<file path="src/rtl/reg_file_pkg.sv">
// Shared widths, constants and types for the architectural register file.
package reg_file_pkg;

  localparam int unsigned XLEN = 32;
  localparam int unsigned AW   = 5;
  localparam int unsigned CW   = 2;
  localparam int unsigned NREG = 1 << AW;

  typedef logic [XLEN-1:0] word_t;
  typedef logic [AW-1:0]   addr_t;
  typedef logic [CW-1:0]   pend_t;

  localparam word_t ZERO_WORD    = '0;
  localparam addr_t RegAddrZero  = '0;
  localparam pend_t PEND_MAX     = '1;
  localparam logic  True         = 1'b1;
  localparam logic  False        = 1'b0;
  localparam logic  WriteEnable  = 1'b1;
  localparam logic  WriteDisable = 1'b0;

endpackage

</file>
<file path="src/rtl/reg_file_if.sv">
// Writeback, read-port and issue signals between the pipeline and the register file.
interface reg_file_if;
  import reg_file_pkg::*;

  logic  rdy;
  logic  wb_rdy;
  word_t wb_rd_data;
  addr_t wb_rd_addr;
  logic  wb_rd_enable;
  addr_t id_rs1_addr;
  addr_t id_rs2_addr;
  word_t rs1_data;
  word_t rs2_data;
  logic  rs1_busy;
  logic  rs2_busy;
  logic  issue_enable;
  addr_t issue_rd_addr;
  logic  issue_ready;
  logic  flush;

  modport master (
    output rdy, wb_rdy, wb_rd_data, wb_rd_addr, wb_rd_enable,
    output id_rs1_addr, id_rs2_addr, issue_enable, issue_rd_addr, flush,
    input  rs1_data, rs2_data, rs1_busy, rs2_busy, issue_ready
  );

  modport slave (
    input  rdy, wb_rdy, wb_rd_data, wb_rd_addr, wb_rd_enable,
    input  id_rs1_addr, id_rs2_addr, issue_enable, issue_rd_addr, flush,
    output rs1_data, rs2_data, rs1_busy, rs2_busy, issue_ready
  );

endinterface

</file>
<file path="src/rtl/reg_file_wb_scoreboard.sv">
// Per-register pending-write counters; answers "is this source still owed" and
// "may another writer to this destination be dispatched".
module wb_scoreboard
  import reg_file_pkg::*;
(
  input  logic  clk,
  input  logic  rst,
  input  logic  iss_i,
  input  logic  wr_i,
  input  logic  flush_i,
  input  addr_t iss_addr_i,
  input  addr_t wr_addr_i,
  input  addr_t rs1_addr_i,
  input  addr_t rs2_addr_i,
  output logic  issue_ready_o,
  output logic  rs1_busy_o,
  output logic  rs2_busy_o
);

  pend_t pend_q [NREG];
  pend_t pend_d [NREG];
  logic  hit1_c;
  logic  hit2_c;

  always_comb begin
    pend_d = pend_q;
    for (int unsigned r = 1; r < NREG; r++) begin
      logic inc;
      logic dec;
      inc = iss_i && (iss_addr_i == AW'(r));
      dec = wr_i && (wr_addr_i == AW'(r));
      // A writeback retiring the same register as a new issue nets to zero.
      if (inc && !dec) begin
        pend_d[AW'(r)] = pend_q[AW'(r)] + CW'(1);
      end else if (dec && !inc && (pend_q[AW'(r)] != '0)) begin
        pend_d[AW'(r)] = pend_q[AW'(r)] - CW'(1);
      end
    end
    pend_d[RegAddrZero] = '0;
    if (flush_i) begin
      pend_d = '{default: '0};
    end
  end

  always_ff @(posedge clk or negedge rst) begin
    if (!rst) begin
      pend_q <= '{default: '0};
    end else begin
      pend_q <= pend_d;
    end
  end

  assign issue_ready_o = (iss_addr_i == RegAddrZero)
                       | (pend_q[iss_addr_i] != PEND_MAX)
                       | (wr_i & (wr_addr_i == iss_addr_i));

  // A same-cycle writeback retires one owed write; a zero count stays zero.
  assign hit1_c = wr_i && (wr_addr_i == rs1_addr_i);
  assign hit2_c = wr_i && (wr_addr_i == rs2_addr_i);

  assign rs1_busy_o = (rs1_addr_i == RegAddrZero) ? False :
                      (pend_q[rs1_addr_i] != '0) && !(hit1_c && (pend_q[rs1_addr_i] == CW'(1)));
  assign rs2_busy_o = (rs2_addr_i == RegAddrZero) ? False :
                      (pend_q[rs2_addr_i] != '0) && !(hit2_c && (pend_q[rs2_addr_i] == CW'(1)));

endmodule

</file>
<file path="src/rtl/reg_file.sv">
// Architectural register file: writeback port, two bypassed combinational read
// ports, and the pending-write scoreboard used by ID for RAW stalls.
module reg_file
  import reg_file_pkg::*;
(
  input logic       clk,
  input logic       rst,
  reg_file_if.slave bus
);

  logic  wr_c;
  logic  iss_c;
  logic  flush_c;
  logic  issue_ready_c;
  logic  rs1_busy_c;
  logic  rs2_busy_c;
  word_t regs_q [NREG];

  assign wr_c    = bus.rdy & bus.wb_rdy & (bus.wb_rd_enable == WriteEnable)
                 & (bus.wb_rd_addr != RegAddrZero);
  assign iss_c   = bus.rdy & bus.issue_enable & issue_ready_c
                 & (bus.issue_rd_addr != RegAddrZero);
  assign flush_c = bus.rdy & bus.flush;

  // x0 is never a write target, so its entry stays at the reset value.
  always_ff @(posedge clk or negedge rst) begin
    if (!rst) begin
      regs_q <= '{default: ZERO_WORD};
    end else if (wr_c) begin
      regs_q[bus.wb_rd_addr] <= bus.wb_rd_data;
    end
  end

  always_comb begin
    bus.rs1_data = regs_q[bus.id_rs1_addr];
    if (wr_c && (bus.wb_rd_addr == bus.id_rs1_addr)) begin
      bus.rs1_data = bus.wb_rd_data;
    end
    if (bus.id_rs1_addr == RegAddrZero) begin
      bus.rs1_data = ZERO_WORD;
    end
    bus.rs2_data = regs_q[bus.id_rs2_addr];
    if (wr_c && (bus.wb_rd_addr == bus.id_rs2_addr)) begin
      bus.rs2_data = bus.wb_rd_data;
    end
    if (bus.id_rs2_addr == RegAddrZero) begin
      bus.rs2_data = ZERO_WORD;
    end
  end

  wb_scoreboard u_sb (
    .clk           (clk),
    .rst           (rst),
    .iss_i         (iss_c),
    .wr_i          (wr_c),
    .flush_i       (flush_c),
    .iss_addr_i    (bus.issue_rd_addr),
    .wr_addr_i     (bus.wb_rd_addr),
    .rs1_addr_i    (bus.id_rs1_addr),
    .rs2_addr_i    (bus.id_rs2_addr),
    .issue_ready_o (issue_ready_c),
    .rs1_busy_o    (rs1_busy_c),
    .rs2_busy_o    (rs2_busy_c)
  );

  assign bus.issue_ready = issue_ready_c;
  assign bus.rs1_busy    = rs1_busy_c;
  assign bus.rs2_busy    = rs2_busy_c;

endmodule

</file>
<file path="src/flat_wrapper.sv">
// flat-port wrapper written by rule: the top's interface ports become plain ports
module reg_file_flat import reg_file_pkg::*;
  (clk, rst, bus_rdy, bus_wb_rdy, bus_wb_rd_data, bus_wb_rd_addr, bus_wb_rd_enable, bus_id_rs1_addr, bus_id_rs2_addr, bus_issue_enable, bus_issue_rd_addr, bus_flush, bus_rs1_data, bus_rs2_data, bus_rs1_busy, bus_rs2_busy, bus_issue_ready);
  reg_file_if bus_i ();
  input logic clk;
  input logic rst;
  input wire logic [$bits(bus_i.rdy)-1:0] bus_rdy;
  input wire logic [$bits(bus_i.wb_rdy)-1:0] bus_wb_rdy;
  input wire logic [$bits(bus_i.wb_rd_data)-1:0] bus_wb_rd_data;
  input wire logic [$bits(bus_i.wb_rd_addr)-1:0] bus_wb_rd_addr;
  input wire logic [$bits(bus_i.wb_rd_enable)-1:0] bus_wb_rd_enable;
  input wire logic [$bits(bus_i.id_rs1_addr)-1:0] bus_id_rs1_addr;
  input wire logic [$bits(bus_i.id_rs2_addr)-1:0] bus_id_rs2_addr;
  input wire logic [$bits(bus_i.issue_enable)-1:0] bus_issue_enable;
  input wire logic [$bits(bus_i.issue_rd_addr)-1:0] bus_issue_rd_addr;
  input wire logic [$bits(bus_i.flush)-1:0] bus_flush;
  output wire logic [$bits(bus_i.rs1_data)-1:0] bus_rs1_data;
  output wire logic [$bits(bus_i.rs2_data)-1:0] bus_rs2_data;
  output wire logic [$bits(bus_i.rs1_busy)-1:0] bus_rs1_busy;
  output wire logic [$bits(bus_i.rs2_busy)-1:0] bus_rs2_busy;
  output wire logic [$bits(bus_i.issue_ready)-1:0] bus_issue_ready;
  assign bus_i.rdy = bus_rdy;
  assign bus_i.wb_rdy = bus_wb_rdy;
  assign bus_i.wb_rd_data = bus_wb_rd_data;
  assign bus_i.wb_rd_addr = bus_wb_rd_addr;
  assign bus_i.wb_rd_enable = bus_wb_rd_enable;
  assign bus_i.id_rs1_addr = bus_id_rs1_addr;
  assign bus_i.id_rs2_addr = bus_id_rs2_addr;
  assign bus_i.issue_enable = bus_issue_enable;
  assign bus_i.issue_rd_addr = bus_issue_rd_addr;
  assign bus_i.flush = bus_flush;
  assign bus_rs1_data = bus_i.rs1_data;
  assign bus_rs2_data = bus_i.rs2_data;
  assign bus_rs1_busy = bus_i.rs1_busy;
  assign bus_rs2_busy = bus_i.rs2_busy;
  assign bus_issue_ready = bus_i.issue_ready;
  reg_file u_core (.clk(clk), .rst(rst), .bus(bus_i));
endmodule
</file>
<file path="config.mk">
export PLATFORM = asap7
export DESIGN_NAME = reg_file_flat
export DESIGN_NICKNAME = d
export VERILOG_FILES = /design/src/rtl/reg_file_pkg.sv /design/src/rtl/reg_file_if.sv /design/src/rtl/reg_file_wb_scoreboard.sv /design/src/rtl/reg_file.sv /design/src/flat_wrapper.sv
export SDC_FILE = /design/constraint.sdc
export NUM_CORES = 2
export LEC_CHECK = 0
export ABC_AREA = 1
export BUFFER_PORTS_ARGS = -buffer_cell BUFx2_ASAP7_75t_R
export CORE_ASPECT_RATIO = 1.25
export CORE_MARGIN = 1
export CORE_UTILIZATION = 65
export CORNER = BC
export CTS_BUF_LIST = BUFx2_ASAP7_75t_R
export DETAILED_ROUTE_END_ITERATION = 7
export PLACE_DENSITY = 0.84
export SETUP_SLACK_MARGIN = 5.0
export SLEW_MARGIN = 20
export SYNTH_ARGS = -nofsm -noshare
export SYNTH_HDL_FRONTEND = slang
export SYNTH_SLANG_ARGS = --single-unit
</file>
<file path="constraint.sdc">
# times in ps, capacitances in fF
create_clock -name clk -period 395 [get_ports clk]
set_input_delay 79 -clock clk [delete_from_list [all_inputs] [get_ports clk]]
set_output_delay 79 -clock clk [all_outputs]
set_load 1 [all_outputs]
</file>
==> reports/metrics.cfg <==
[logic_synthesis]
ys_ff_latch = 1054
async_flop_share = 1.00
synth-main-ff-cell = DFFASRHQNx1
synth.avg_cell_area_um2 = 0.131
yosysSeqAreaShare = 0.392
synth_cell_types = 36
yosys_warnings = 1
synthCells = 7796
syn_area_um2 = 1020

[setup_path]
slowest_stage = OA211x2
cp_max_fo = 33
crit_path_frequent_cell = BUFx6f
path_class = in2out
path_buf_inv = 6
end_kind = primary output
crit_chain = BUFx6f, INVx3, BUFx6f, BUFx6f, BUFx12f, AOI21x1, AO221x1, OA211x2, OR3x1, AO21x1, BUFx2
critPathLaunchType = input port
r2r_slack_ps = 75
crit_arrival_ps = 328
cp.required_ps = 316
crit_family = buffers and inverters
slowest_delay_ps = 26

[timing]
rsz0062_at_grt = true
fin_crit_ps = 407
hold_ws_ps = 10.4
finalSetupViolations = 8
tns_ps = -38.7
slew_headroom = 0.254
finalCritPeriodShare = 1.03
clock.fmax_mhz = 2460
maxSlewViolCount = 0
fin_ws_ps = -11.9
tightest_slew_ps = 239
finalHoldViolations = 0
fin_worst_skew_ps = 10.8

[placed_design]
routabilityCongestion = 0.664
placed_cell_area_um2 = 1080
dp_cells = 9056
post-dp-hpwl_um = 22400
port_buffers = 125

[clocking]
cts-htree-levels = 4
cts_buffer_depth = 3
path_clk_slew_ps = 18
cts-root-buf = BUFx2
cts_tree = built
insertion_delay_ps = 123
cts_made_buffers = 177
cts_sinks = 1054

[status]
status = finished with violations
violations = negative setup slack

[layout]
area_growth_pct = 10.0
final_nets = 9080
final_cell_mix = 1856 x AO21x1, 1054 x DFFASRHQNx1, 1054 x TIEHIx1
fin_cells = 9549
fin_area_um2 = 1120
antenna_cells = 0
final_common_cell = AO21x1
fillers = 7932
drive_gt1_frac = 0.180

[floorplanning]
fp.coreArea_um2 = 1560
io_pins = 126
die-width_um = 37.4
num_rows = 163
dieArea_um2 = 1730
die_h_um = 46.3
start_util = 0.654

[power_and_ir_drop]
leakage_nw = 550
powerDensity_nw_per_um2 = 9470
vdd_drop_max_v = 0.00500

[routing]
via_per_inst = 9.23
wl_per_cell_um = 3.62
ant_nets = 0
firstDrtPassIters = 6
drt_iter0_markers = 3319
drc = 0
via_count = 88200
totalWireLength_um = 34600

[global_route]
grt_overflow = 0
grt_max_degree = 90
grtUsageTotal = 0.231
grt_pass1_vias = 76700
grt_pass1_wl_um = 48400

[worst_hold_path]
hp-class = in2reg

[flow_run]
max_cap_viol_count = 0

==> layout make-up <==
| class | instances | area, µm² | area share |
|---|---|---|---|
| Clock buffer | 256 | 18.7 | 0.0167 |
| Tap cell | 408 | 11.9 | 0.0106 |
| Tie cell | 1054 | 46.1 | 0.0411 |
| Inverter | 734 | 32.9 | 0.0294 |
| Clock inverter | 43 | 2.62 | 0.00234 |
| Timing Repair Buffer | 771 | 78.8 | 0.0703 |
| Sequential cell | 1054 | 400 | 0.357 |
| Multi-Input combinational cell | 5229 | 530 | 0.473 |
==> power by group <==
group	switching [W]	internal, W	total, W
Combinational	0.00188	0.00162	0.00350
Sequential	0.000524	0.00413	0.00466
Clock	0.00157	0.000882	0.00246
==> metrics by stage <==
stage | setup slack [ps] | total power, W | util
3_5_place_dp | 3.93 | 0.00795 | 0.694
3_3_place_gp | 4.58 | 0.00790 | 0.694
6_report | -11.9 | 0.0106 | 0.720
4_1_cts | -6.53 | 0.0104 | 0.713
5_1_grt | -16.9 | 0.0108 | 0.720
2_1_floorplan | 8.70 | 0.00733 | -
==> routing by layer <==
metal | track usage | part of all wire | up-vias | routed length [µm]
M3 | 0.469 | 0.48 | 11900 | 16500
M6 | 0.00211 | 0.0040 | 15 | 137
M1 | - | - | 28400 | -
M5 | 0.0910 | 0.067 | 141 | 2310
M4 | 0.119 | 0.24 | 1894 | 8240
M7 | 0.00266 | 0.0013 | - | 45
M2 | 0.462 | 0.21 | 45800 | 7350
==> sequential cells by signal (all words and copies together) (netlist names) <==
signal              flops
u_core.regs_q         992
u_core.u_sb.pend_q     62
==> tightest hold or removal path, stage by stage <==
cell and delay, ps:
BUFx2 14, BUFx3 24, AO21x1 23
==> Yosys cell counts, drive strengths merged, types with 7 or more instances <==
| cell type | count | area share |
|---|---|---|
| AO21 | 1864 | 0.16 |
| DFFASRHQN | 1054 | 0.39 |
| NOR2 | 988 | 0.085 |
| BUF | 778 | 0.057 |
| INV | 734 | 0.032 |
| NAND2 | 320 | 0.028 |
| AO221 | 318 | 0.046 |
| OA21 | 313 | 0.031 |
| AND3 | 300 | 0.026 |
| AOI21 | 294 | 0.034 |
| OAI21 | 217 | 0.025 |
| OA211 | 83 | 0.0095 |
| AO22 | 79 | 0.010 |
| AO32 | 72 | 0.0082 |
| AOI221 | 71 | 0.014 |
| NOR3 | 59 | 0.0093 |
| OAI22 | 50 | 0.0072 |
| NAND3 | 35 | 0.0055 |
| AND2 | 29 | 0.0025 |
| XOR2 | 29 | 0.0046 |
| AND4 | 25 | 0.0025 |
| AOI22 | 24 | 0.0034 |
| XNOR2 | 17 | 0.0027 |
| OR3 | 16 | 0.0014 |
| AOI211 | 14 | 0.0024 |
| OA22 | 7 | 0.0010 |
==> logic make-up (layout without fill, tap and decap cells) <==
| logic type | Yosys count | after routing | synth area share |
|---|---|---|---|
| compound gates | 3407 | 3407 | 0.352 |
| xor+xnor | 46 | 46 | 0.00725 |
| buf+inv | 1512 | 1804 | 0.0881 |
| flops | 1054 | 1054 | 0.392 |
| other cells | 1 | 1054 | 0.0000430 |
| simple gates | 1776 | 1776 | 0.160 |
==> worst paths after layout <==
kind | startpoint | to | depth (start not counted)
hold reg to reg | u_core.regs_q[470]$_DFFE_PN0P_ | u_core.regs_q[470]$_DFFE_PN0P_ | 2
hold / removal | bus_wb_rd_data[21] | u_core.regs_q[661]$_DFFE_PN0P_ | 3
max in group asynchronous | rst | u_core.regs_q[680]$_DFFE_PN0P_ | 7
setup reg to reg | u_core.u_sb.pend_q[40]$_DFFE_PN0P_ | u_core.u_sb.pend_q[8]$_DFFE_PN0P_ | 17
setup / recovery | bus_id_rs2_addr[0] | bus_rs2_data[19] | 11
min in group asynchronous | rst | u_core.regs_q[890]$_DFFE_PN0P_ | 5
==> timing repair <==
action	CTS	global route
hold buffers	12	13
endpoints found under the hold margin	292	63
endpoints found under the setup margin	22	59
pin swaps	15	63
gates resized for setup	48	63
setup buffers	89	78
gates cloned	0	3
Power figures use the tool's default switching activity.
